$ cat src/rtl/mem_access_unit_if.sv
// mem_access_unit_if: word-wide valid/ready memory bus between the access unit (master)
// and the unified instruction/data memory (slave).
interface mem_access_unit_if #(
    parameter int AW = 32,
    parameter int DW = 32
);
    logic          bus_valid;
    logic          bus_we;
    logic [AW-1:0] bus_addr;
    logic [DW-1:0] bus_wdata;
    logic          bus_ready;
    logic [DW-1:0] bus_rdata;

    modport master (output bus_valid, bus_we, bus_addr, bus_wdata, input bus_ready, bus_rdata);
    modport slave  (input bus_valid, bus_we, bus_addr, bus_wdata, output bus_ready, bus_rdata);
endinterface

$ cat src/rtl/mem_access_unit.sv
// mem_access_unit: multicycle fetch/load/store stage feeding IR/OldPC and the data register.
// Optional MEM_TIMEOUT_EN aborts an access after TIMEOUT_CYCLES cycles without bus_ready.
module mem_access_unit #(
    parameter int AW             = 32,
    parameter int DW             = 32,
    parameter int TIMEOUT_CYCLES = 16
) (
    input  logic          clk,
    input  logic          reset_n,
    input  logic          req,
    input  logic          we,
    input  logic          ir_write,
    input  logic [AW-1:0] addr,
    input  logic [DW-1:0] wdata,
    input  logic [AW-1:0] pc,
    output logic [DW-1:0] instr,
    output logic [AW-1:0] old_pc,
    output logic [DW-1:0] rdata_q,
    output logic          busy,
    output logic          done,
    output logic          err,
    output logic          ovf_err,
    mem_access_unit_if.master bus
);
    typedef enum logic [1:0] {IDLE, ACCESS, RESP} state_t;

    state_t        state, state_n;
    logic          fail_n;
    logic          hs;
    logic          timeout;
    logic          we_q;
    logic          ir_q;
    logic [AW-1:0] addr_q;
    logic [DW-1:0] wdata_q;
    logic [AW-1:0] pc_q;

    assign hs             = state == ACCESS && bus.bus_ready;
    assign busy           = state != IDLE;
    assign done           = state == RESP;
    assign bus.bus_valid  = state == ACCESS;
    assign bus.bus_we     = we_q;
    assign bus.bus_addr   = addr_q;
    assign bus.bus_wdata  = wdata_q;

`ifdef MEM_TIMEOUT_EN
    localparam int CW = $clog2(TIMEOUT_CYCLES + 1);
    logic [CW-1:0] cnt;

    // A handshake on the last waiting cycle wins because timeout requires ~bus_ready.
    assign timeout = state == ACCESS && !bus.bus_ready && cnt == CW'(TIMEOUT_CYCLES - 1);

    always_ff @(posedge clk or negedge reset_n) begin
        if (!reset_n)
            cnt <= '0;
        else if (state != ACCESS)
            cnt <= '0;
        else if (!bus.bus_ready)
            cnt <= cnt + 1'b1;
    end
`else
    logic unused_timeout_cfg;
    assign unused_timeout_cfg = ^TIMEOUT_CYCLES;
    assign timeout = 1'b0;
`endif

    always_ff @(posedge clk or negedge reset_n) begin
        if (!reset_n)
            state <= IDLE;
        else
            state <= state_n;
    end

    always_comb begin
        state_n = state;
        fail_n  = 1'b0;
        if (state == IDLE && req) begin
            state_n = |addr[1:0] ? RESP : ACCESS;
            fail_n  = |addr[1:0];
        end else if (state == ACCESS && (hs || timeout)) begin
            state_n = RESP;
            fail_n  = timeout;
        end else if (state == RESP) begin
            state_n = IDLE;
        end
    end

    always_ff @(posedge clk or negedge reset_n) begin
        if (!reset_n) begin
            we_q    <= 1'b0;
            ir_q    <= 1'b0;
            addr_q  <= '0;
            wdata_q <= '0;
            pc_q    <= '0;
            instr   <= '0;
            old_pc  <= '0;
            rdata_q <= '0;
            err     <= 1'b0;
            ovf_err <= 1'b0;
        end else begin
            err <= fail_n;
            if (req && state != IDLE)
                ovf_err <= 1'b1;
            if (req && state == IDLE) begin
                we_q    <= we;
                ir_q    <= ir_write;
                addr_q  <= addr;
                wdata_q <= wdata;
                pc_q    <= pc;
            end
            if (hs && !we_q && ir_q) begin
                instr  <= bus.bus_rdata;
                old_pc <= pc_q;
            end
            if (hs && !we_q && !ir_q)
                rdata_q <= bus.bus_rdata;
        end
    end
endmodule

$ cat src/flat_wrapper.sv
// flat-port wrapper written by rule: the top's interface ports become plain ports
module mem_access_unit_flat 
#(
    parameter int AW             = 32,
    parameter int DW             = 32,
    parameter int TIMEOUT_CYCLES = 16
)
  (clk, reset_n, req, we, ir_write, addr, wdata, pc, instr, old_pc, rdata_q, busy, done, err, ovf_err, bus_bus_valid, bus_bus_we, bus_bus_addr, bus_bus_wdata, bus_bus_ready, bus_bus_rdata);
  mem_access_unit_if #(.AW(AW), .DW(DW)) bus_i ();
  input  logic clk;
  input  logic reset_n;
  input  logic req;
  input  logic we;
  input  logic ir_write;
  input  logic [AW-1:0] addr;
  input  logic [DW-1:0] wdata;
  input  logic [AW-1:0] pc;
  output logic [DW-1:0] instr;
  output logic [AW-1:0] old_pc;
  output logic [DW-1:0] rdata_q;
  output logic busy;
  output logic done;
  output logic err;
  output logic ovf_err;
  output wire logic [$bits(bus_i.bus_valid)-1:0] bus_bus_valid;
  output wire logic [$bits(bus_i.bus_we)-1:0] bus_bus_we;
  output wire logic [$bits(bus_i.bus_addr)-1:0] bus_bus_addr;
  output wire logic [$bits(bus_i.bus_wdata)-1:0] bus_bus_wdata;
  input wire logic [$bits(bus_i.bus_ready)-1:0] bus_bus_ready;
  input wire logic [$bits(bus_i.bus_rdata)-1:0] bus_bus_rdata;
  assign bus_bus_valid = bus_i.bus_valid;
  assign bus_bus_we = bus_i.bus_we;
  assign bus_bus_addr = bus_i.bus_addr;
  assign bus_bus_wdata = bus_i.bus_wdata;
  assign bus_i.bus_ready = bus_bus_ready;
  assign bus_i.bus_rdata = bus_bus_rdata;
  mem_access_unit #(.AW(AW), .DW(DW), .TIMEOUT_CYCLES(TIMEOUT_CYCLES)) u_core (.clk(clk), .reset_n(reset_n), .req(req), .we(we), .ir_write(ir_write), .addr(addr), .wdata(wdata), .pc(pc), .instr(instr), .old_pc(old_pc), .rdata_q(rdata_q), .busy(busy), .done(done), .err(err), .ovf_err(ovf_err), .bus(bus_i));
endmodule
$ cat config.mk
export PLATFORM = ihp-sg13g2
export DESIGN_NAME = mem_access_unit_flat
export DESIGN_NICKNAME = d
export VERILOG_FILES = /design/src/rtl/mem_access_unit_if.sv /design/src/rtl/mem_access_unit.sv /design/src/flat_wrapper.sv
export SDC_FILE = /design/constraint.sdc
export NUM_CORES = 1
export LEC_CHECK = 0
export BUFFER_PORTS_ARGS = -buffer_cell sg13g2_buf_2
export CAP_MARGIN = 20
export CORE_MARGIN = 20
export CORE_UTILIZATION = 45
export CTS_CLUSTER_SIZE = 6
export DETAILED_ROUTE_END_ITERATION = 16
export GPL_TIMING_DRIVEN = 0
export PLACE_DENSITY = 0.78
export RECOVER_POWER = 25
export SLEW_MARGIN = 0
export SYNTH_ARGS = -nofsm -noshare
export SYNTH_HDL_FRONTEND = slang
export SYNTH_SLANG_ARGS = --single-unit
$ cat constraint.sdc
create_clock -name clk -period 1.2 [get_ports clk]
set_clock_uncertainty 0.2 [all_clocks]
set_input_delay 0.06 -clock clk [delete_from_list [all_inputs] [get_ports clk]]
set_output_delay 0.06 -clock clk [all_outputs]
set_load 0.01 [all_outputs]
==> results.json, run 1 <==
{
  "htreeDepth": 5,
  "clockRootBuffer": "buf_8",
  "holdWs_ps": 31.41,
  "route.metal3.wl_um": 17120,
  "worstPathRequired_ps": 1250,
  "irDropWorstVdd_uv": 13130,
  "drtIter0Drc": 318,
  "io_buffer_count": 299,
  "clk_pin_slew_worst_paths_ps": 30,
  "synthToLayoutAreaGrowth_pct": 62.71,
  "start_util_pct": 46.50,
  "synthesis.nets": 564,
  "relSlewSlack_pct": 89.13,
  "place.gp.congestion": 0.6273,
  "dpl_cell_area_um2": 16960,
  "critical_path_class": "flop to flop",
  "status": "finished, violations left",
  "drive_gt1_share_pct": 41.45,
  "num_rows": 45,
  "synth.yosys.seq_area_share_pct": 70.00,
  "r2r_end": "u_core.instr[20]$_DFFE_PN0P_",
  "numClockSinks": 198,
  "crit_path_top_delay_cell": "nand4_1",
  "yosys_warnings": 1,
  "die_y_um": 215.5,
  "fmax_ghz": 0.7327,
  "ys_types": 18,
  "critPathArrivalTime_ps": 1410,
  "grt_use_total_pct": 10.94,
  "clkLatencyLatePin_ps": 370,
  "violations": "max-fanout violations, negative setup slack",
  "min_period_ps": 1365,
  "die-area_um2": 46430,
  "rr_worst_depth": 7,
  "end_kind": "flop",
  "slew_violations": 0,
  "fin_crit_sh_pct": 113.7,
  "ys_seq_elements": 198,
  "wl_um": 39210,
  "fin_nets": 1136,
  "setup_viol": 205,
  "ys_top_cells_by_area": "dfrbpq_1 (70%), mux2_1 (25%), buf_16 (2.0%)",
  "coreArea_um2": 29800,
  "r2r_slack_ps": -160,
  "n_antenna_cell": 0,
  "yosys.area.top_type": "dfrbpq_1",
  "cap_violations": 0,
  "drv_fanout": 1,
  "grt_pass1_vias": 6451,
  "powerDensity_nw_per_um2": 1285,
  "design_area_um2": 22550,
  "fin_ws_ps": -164.9,
  "startpoint_type": "flop",
  "fin_total_pwr_mw": 28.97,
  "hold_path.class": "input port to asynchronous set/reset pin",
  "synth_cells": 430,
  "rsz0062_at_grt": "true",
  "synth.top_cell.area_share_pct": 70.00,
  "netlist_area_um2": 13860,
  "wl_metal4_um": 971,
  "timing.rr.start": "u_core.state[0]$_DFFE_PN0P_",
  "cpPeakStageDelay_ps": 200,
  "place_hpwl_um": 25010,
  "wl_metal2_um": 21120,
  "route.detailed.drc": 0,
  "grt_max_degree": 17,
  "tightest_slew_ps": 272.5,
  "grt_pass1_wl_um": 55280,
  "cts_tree": "built",
  "netlist_top_cells_count": "dfrbpq_1 (198), mux2_1 (191), buf_2 (11), buf_16 (6), buf_8 (4)",
  "grt-ovfl-total": 0,
  "clk_path_buf_depth": 3,
  "antenna_found_initial": 0,
  "avgRoutedWirePerCell_um": 38.98,
  "ios": 300,
  "cts_buffers": 49,
  "p_leak_nw": 754.6,
  "via_per_inst": 5.884,
  "finalHoldViolCount": 0,
  "critPathMaxFanout": 8,
  "cp_common_cell": "buf_16",
  "postRouteAntennaNets": 0,
  "dr.pass1.iters": 4,
  "synth_most_common_cell": "dfrbpq_1",
  "path_cells": "nor2b_2 > nand4_1 > buf_8 > buf_4 > buf_16 > buf_16 > mux2_1",
  "avgSynthCellArea_um2": 32.22,
  "ys.flop_type": "dfrbpq_1",
  "tap_cells": 0,
  "dr_total_vias": 5919,
  "die_w_um": 215.5
}
## through the flow
stage,utilization (%),TNS (ps),instances,setup slack (ps)
global route,75.65,-33270,1006,-215.2
finish,75.65,-23100,1006,-164.9
detailed placement,56.92,-101870,782,-725.8
global placement,55.63,-295510,729,-1530
CTS,73.38,-10870,992,-137.3
floorplan,-,0,430,8.452
## state kept, by name, indices dropped and copies added (netlist names)
name and cells:
u_core.bus.bus_addr 32, u_core.bus.bus_wdata 32, u_core.bus.bus_we 1, u_core.err 1, u_core.instr 32, u_core.ir_q 1
u_core.old_pc 32, u_core.ovf_err 1, u_core.pc_q 32, u_core.rdata_q 32, u_core.state 2
## logic make-up after synthesis
family / count (synthesis) / synth area share (%)
mux: 194 / 25.44
buf+inv: 24 / 3.549
compound gates: 5 / 0.3535
flops: 198 / 70.00
simple gates: 9 / 0.6547
## layout make-up
cell class	count	area, um^2
sequential	198	9703
fill	956	7256
timing repair buffer	522	6730
multi-input combinational	208	3678
clock buffer	49	1504
buffer	21	887.2
clock inverter	6	32.66
inverter	2	10.89
## routing by layer
layer	part of all wire (%)	track usage (%)
Metal5	0	0
Metal2	54	27.96
Metal4	2.5	0.2976
Metal3	44	16.74
## timing repair
action / 4_1_cts / 5_1_grt
resized for setup: 109 / 49
hold buffers: 133 / 0
setup endpoints to repair: 205 / 208
setup buffers: 23 / 16
pin swaps: 3 / 2
hold endpoints to repair: 167 / 0
## how the worst max path moves through the flow
| stage | end | from |
|---|---|---|
| 5_1_grt | u_core.old_pc[10]$_DFFE_PN0P_ | u_core.state[0]$_DFFE_PN0P_ |
| 6_report | u_core.instr[20]$_DFFE_PN0P_ | u_core.state[0]$_DFFE_PN0P_ |
| 4_1_cts | u_core.old_pc[19]$_DFFE_PN0P_ | u_core.state[0]$_DFFE_PN0P_ |
| 3_3_place_gp | u_core.bus.bus_addr[14]$_DFFE_PN0P_ | reset_n |
| 3_5_place_dp | u_core.old_pc[25]$_DFFE_PN0P_ | u_core.state[0]$_DFFE_PN0P_ |
| 2_1_floorplan | u_core.rdata_q[10]$_DFFE_PN0P_ | u_core.state[0]$_DFFE_PN0P_ |
## placed cells by master (no fill, tap or decap), types with 2 or more instances in the layout
master and instances:
dfrbpq_1 196, buf_2 298, o21ai_1 2, buf_8 48, inv_1 8, dlygate4sd3_1 133
mux2_2 3, buf_1 52, buf_16 60, nor2b_2 2, dfrbpq_2 2, mux2_1 191
## worst max-delay path, delay by kind of cell (launching register included)
kind / cells / cell delay (ps)
buf+inv: 4 / 390
flops: 1 / 180
mux: 1 / 150
simple gates: 2 / 330
## power by group
part           switching [mW]  internal, mW
combinational            3.15          5.19
sequential               1.27          13.3
clock                    2.04          3.97
(Power assumes the default switching activity.)
==> run 2, diff against run 1 <==
==> constraint.sdc (replaced) <==
create_clock -name clk -period 1.2 [get_ports clk]
set_clock_uncertainty 0.2 [all_clocks]
set_input_delay 0.36 -clock clk [delete_from_list [all_inputs] [get_ports clk]]
set_output_delay 0.36 -clock clk [all_outputs]
set_load 0.01 [all_outputs]
==> results.json, run 2 (same netlist as run 1, synthesis figures left out) <==
{
  "via_per_inst": 5.984,
  "swShare_pct": 23.65,
  "utilization_pct": 83.76,
  "fin_nets": 1292,
  "place_ws_ps": -805.7,
  "worstPathRequired_ps": 640,
  "antenna_found_initial": 0,
  "grt_max_degree": 17,
  "drv_fanout": 1,
  "wl_um": 48270,
  "postRouteAntennaNets": 0,
  "route.detailed.drc": 0,
  "critical_path_class": "flop to output port",
  "hold_end": "u_core.state[1]$_DFFE_PN0P_",
  "synthToLayoutAreaGrowth_pct": 80.15,
  "layout_common_cells": "buf_1 (199), buf_2 (198), mux2_1 (191), buf_8 (171), dlygate4sd3_1 (132)",
  "end_kind": "output port",
  "clockRootBuffer": "buf_8",
  "cts_tree": "built",
  "cts_buffers": 49,
  "fmax_ghz": 0.6815,
  "num_rows": 45,
  "grt_pass1_vias": 6958,
  "dp_cells": 782,
  "timing.rr.start": "u_core.state[0]$_DFFE_PN0P_",
  "min_period_ps": 1467,
  "die_w_um": 215.5,
  "r2r_slack_ps": -240,
  "htreeDepth": 5,
  "finalHoldViolCount": 0,
  "grt_use_total_pct": 11.67,
  "fin_total_pwr_mw": 33.24,
  "hold_path.class": "input port to flop",
  "grt-ovfl-total": 0,
  "start_util_pct": 46.50,
  "p_clk_share_pct": 18.6,
  "ios": 300,
  "r2r_end": "u_core.old_pc[12]$_DFFE_PN0P_",
  "status": "finished, violations left",
  "tap_cells": 0,
  "dpl_cell_area_um2": 16960,
  "holdWs_ps": 30.46,
  "io_buffer_count": 299,
  "violations": "max-fanout violations, negative setup slack",
  "drtIter0Drc": 473,
  "clk_path_buf_depth": 3,
  "final_common_cell": "buf_1",
  "numClockSinks": 198,
  "relSlewSlack_pct": 89.32,
  "powerDensity_nw_per_um2": 1332,
  "n_antenna_cell": 0,
  "fin_crit_sh_pct": 122.3,
  "fin_ws_ps": -267.3,
  "whs_path_depth": 3,
  "critPathMaxFanout": 3,
  "drive_gt1_share_pct": 46.73,
  "startpoint_type": "flop",
  "p_seq_share_pct": 46.3,
  "power_switching_mw": 7.863,
  "clk_pin_slew_worst_paths_ps": 30,
  "hp-start": "bus_bus_ready",
  "coreArea_um2": 29800,
  "slew_violations": 0,
  "design_area_um2": 24960,
  "final_cells": 1162,
  "rr_worst_depth": 8,
  "die-area_um2": 46430,
  "setup_viol": 411,
  "dr_total_vias": 6953,
  "irDropWorstVdd_uv": 12570,
  "p_int_mw": 25.38,
  "rsz0062_at_grt": "true",
  "tightest_slew_ps": 267.8,
  "grt_pass1_wl_um": 59080,
  "clkLatencyLatePin_ps": 370,
  "dr.pass1.iters": 5,
  "p_leak_nw": 680.2,
  "avgRoutedWirePerCell_um": 41.54,
  "place.gp.congestion": 0.6273,
  "die_y_um": 215.5,
  "p_comb_share_pct": 35.1,
  "place_hpwl_um": 25010,
  "critPathArrivalTime_ps": 910,
  "cap_violations": 0,
  "fin_tns_setup_ps": -33490
}
[run 2: cell count changes in the layout (fill, tap and decap cells not counted), sizes merged]
cell,previous run,this run
dlygate4sd3,133,132
buf,459,616
[run 2: how the worst max path moves through the flow]
stage                                start                             endpoint  slack [ps]  cells after the start
4_1_cts        u_core.state[0]$_DFFE_PN0P_                        bus_bus_valid        -210                      3
6_report       u_core.state[0]$_DFFE_PN0P_                                 done        -270                      3
2_1_floorplan                          req        u_core.bus.bus_we$_DFFE_PN0P_         -30                      5
3_5_place_dp                 bus_bus_ready        u_core.old_pc[25]$_DFFE_PN0P_        -810                      7
5_1_grt        u_core.state[0]$_DFFE_PN0P_                                 done        -320                      3
3_3_place_gp                       reset_n  u_core.bus.bus_addr[14]$_DFFE_PN0P_       -1830                      1
[run 2: worst max-delay path: stages, from the launching register on]
cell      delay (ps)
dfrbpq_2         200
buf_1            100
nor2b_1          100
buf_2            130
[run 2: area by class of cell]
class,instances,area [um^2]
flip-flops and latches,198,9916
repair buffers,678,9201
fillers,712,4839
multi-input cells,208,3674
clock buffers,49,1504
plain buffers,21,624.2
clock inverters,6,32.66
inverters,2,10.89
[run 2: timing repair]
item,in CTS,in global routing
pin swaps,3,3
hold buffers,132,0
setup buffers,136,62
setup endpoints to repair,457,406
hold endpoints to repair,163,0
resized for setup,178,190
[run 2: metal layers]
metal / share of wire, % / wire [um] / GRT usage [%]
Metal2: 53 / 25740 / 30.05
Metal5: 0.025 / 12 / 0.01524
Metal4: 4.7 / 2249 / 0.4417
Metal3: 42 / 20270 / 17.57
[run 2: power by group through the flow]
stage               sequential, mW  combinational [mW]  clock, mW
global placement              14.5                6.05          0
global route                  15.6                12.2       6.46
floorplan                     14.8                2.71          0
CTS                           14.5                8.80       5.98
detailed placement            14.5                6.33          0
finish                        15.4                11.7       6.17
==> run 3, diff against run 2 <==
GPL_ROUTABILITY_DRIVEN = 0   (was unset)
HOLD_SLACK_MARGIN = 0.08   (was unset)
==> results.json, run 3 (same netlist as run 1, synthesis figures left out) <==
{
  "route.metal3.wl_um": 20550,
  "violations": "max-fanout violations, negative setup slack",
  "p_leak_nw": 651.0,
  "slew_violations": 0,
  "start_util_pct": 46.50,
  "die_w_um": 215.5,
  "synthToLayoutAreaGrowth_pct": 84.25,
  "clkLatencyLatePin_ps": 370,
  "end_kind": "flop",
  "timing.rr.start": "u_core.state[0]$_DFFE_PN0P_",
  "cts_tree": "built",
  "setup_viol": 434,
  "grt_pass1_wl_um": 59450,
  "fmax_ghz": 0.6768,
  "fin_ws_ps": -277.5,
  "critPathArrivalTime_ps": 1520,
  "num_rows": 45,
  "grt_pass1_vias": 6981,
  "critical_path_class": "flop to flop",
  "grt-ovfl-total": 0,
  "drtIter0Drc": 427,
  "wl_um": 49730,
  "hold_end": "u_core.old_pc[12]$_DFFE_PN0P_",
  "irDropWorstVdd_uv": 22800,
  "swShare_pct": 23.68,
  "via_per_inst": 6.021,
  "path_cells": "nor2b_2 > buf_2 > nand4_1 > buf_8 > buf_8 > buf_16 > buf_16 > mux2_1",
  "coreArea_um2": 29800,
  "numClockSinks": 198,
  "min_period_ps": 1477,
  "utilization_pct": 85.67,
  "tap_cells": 0,
  "power_switching_mw": 8.029,
  "avgRoutedWirePerCell_um": 42.40,
  "route.detailed.drc": 0,
  "hp-start": "u_core.old_pc[12]$_DFFE_PN0P_",
  "clk_path_buf_depth": 3,
  "place_hpwl_um": 25010,
  "die-area_um2": 46430,
  "hold_path.class": "flop to flop",
  "worstPathRequired_ps": 1240,
  "rsz0062_at_grt": "true",
  "r2r_slack_ps": -280,
  "finalHoldViolCount": 0,
  "p_int_mw": 25.87,
  "tightest_slew_ps": 292.3,
  "grt_max_degree": 17,
  "drv_fanout": 1,
  "fill_cells": 711,
  "status": "finished, violations left",
  "dr.pass1.iters": 5,
  "grt_use_total_pct": 11.73,
  "clk_pin_slew_worst_paths_ps": 30,
  "final_common_cell": "buf_1",
  "die_y_um": 215.5,
  "cts_buffers": 49,
  "clockRootBuffer": "buf_8",
  "crit_path_top_delay_cell": "dfrbpq_2",
  "p_comb_share_pct": 36.4,
  "whs_path_depth": 1,
  "drive_gt1_share_pct": 46.46,
  "startpoint_type": "flop",
  "htreeDepth": 5,
  "fin_nets": 1303,
  "powerDensity_nw_per_um2": 1328,
  "wl_metal2_um": 26940,
  "p_clk_share_pct": 18.2,
  "r2r_end": "u_core.instr[19]$_DFFE_PN0P_",
  "fin_total_pwr_mw": 33.90,
  "critPathMaxFanout": 8,
  "wl_metal4_um": 2242,
  "n_antenna_cell": 0,
  "rr_worst_depth": 8,
  "fin_crit_sh_pct": 123.1,
  "relSlewSlack_pct": 88.34,
  "postRouteAntennaNets": 0,
  "p_seq_share_pct": 45.5,
  "io_buffer_count": 299,
  "ios": 300,
  "layout_common_cells": "buf_1 (207), buf_2 (200), mux2_1 (191), buf_8 (155), dlygate4sd3_1 (133)",
  "cpPeakStageDelay_ps": 200,
  "dr_total_vias": 7063,
  "cap_violations": 0,
  "antenna_found_initial": 0
}
-- run 3: repair_timing --
action,in CTS,in global routing
resized for setup,178,215
pin swaps,3,3
endpoints found under the setup margin,457,411
setup buffers,136,72
hold buffers,133,0
endpoints found under the hold margin,166,0
-- run 3: final cells by class --
cell class	instances	area, um^2	share of cell area [%]
flip-flops and latches	198	9912	38.82
clock inverters	6	32.66	0.1279
clock buffers	49	1504	5.892
multi-input cells	208	3681	14.42
plain buffers	21	887.2	3.475
inverters	2	10.89	0.04264
repair buffers	689	9502	37.22
-- run 3: worst max-delay path by stage --
stage | from | to | slack, ps | depth (start not counted)
after floorplan | req | u_core.bus.bus_we$_DFFE_PN0P_ | -30 | 5
after global placement | reset_n | u_core.bus.bus_addr[14]$_DFFE_PN0P_ | -1830 | 1
after detailed placement | bus_bus_ready | u_core.old_pc[25]$_DFFE_PN0P_ | -810 | 7
after CTS | u_core.state[0]$_DFFE_PN0P_ | bus_bus_valid | -210 | 3
after global routing | u_core.state[0]$_DFFE_PN0P_ | u_core.old_pc[13]$_DFFE_PN0P_ | -310 | 8
final | u_core.state[0]$_DFFE_PN0P_ | u_core.instr[19]$_DFFE_PN0P_ | -280 | 8
-- run 3: per-layer routing --
layer / share of wire, % / vias up / track usage (%)
Metal3: 41 / 261 / 17.61
Metal5: 0 / - / 0.06095
Metal4: 4.5 / 0 / 0.3745
Metal2: 54 / 3619 / 30.25
Metal1: - / 3183 / -
-- run 3: critical path, delay by kind of cell (launching register included) --
kind | cells | cell delay, ps
buffers and inverters | 5 | 470
flip-flops | 1 | 200
AND/OR/NAND/NOR | 2 | 300
multiplexers | 1 | 170
-- run 3: power by group through the flow --
stage	sequential, mW	clock (mW)	combinational (mW)
6_report	15.4	6.15	12.3
5_1_grt	15.6	6.42	12.8
4_1_cts	14.5	5.98	8.81
3_5_place_dp	14.5	0	6.33
3_3_place_gp	14.5	0	6.05
2_1_floorplan	14.8	0	2.71
-- run 3: stage by stage --
stage	hold slack, ps	instances	area [um^2]	TNS (ps)	setup slack [ps]
floorplan	91.06	430	13870	-2405	-25.35
global placement	73.39	729	16580	-386070	-1830
detailed placement	102.7	782	16960	-177510	-805.7
CTS	110.8	1105	23070	-20100	-205.6
global route	126.7	1173	25530	-64610	-310.0
finish	115.1	1173	25530	-45640	-277.5
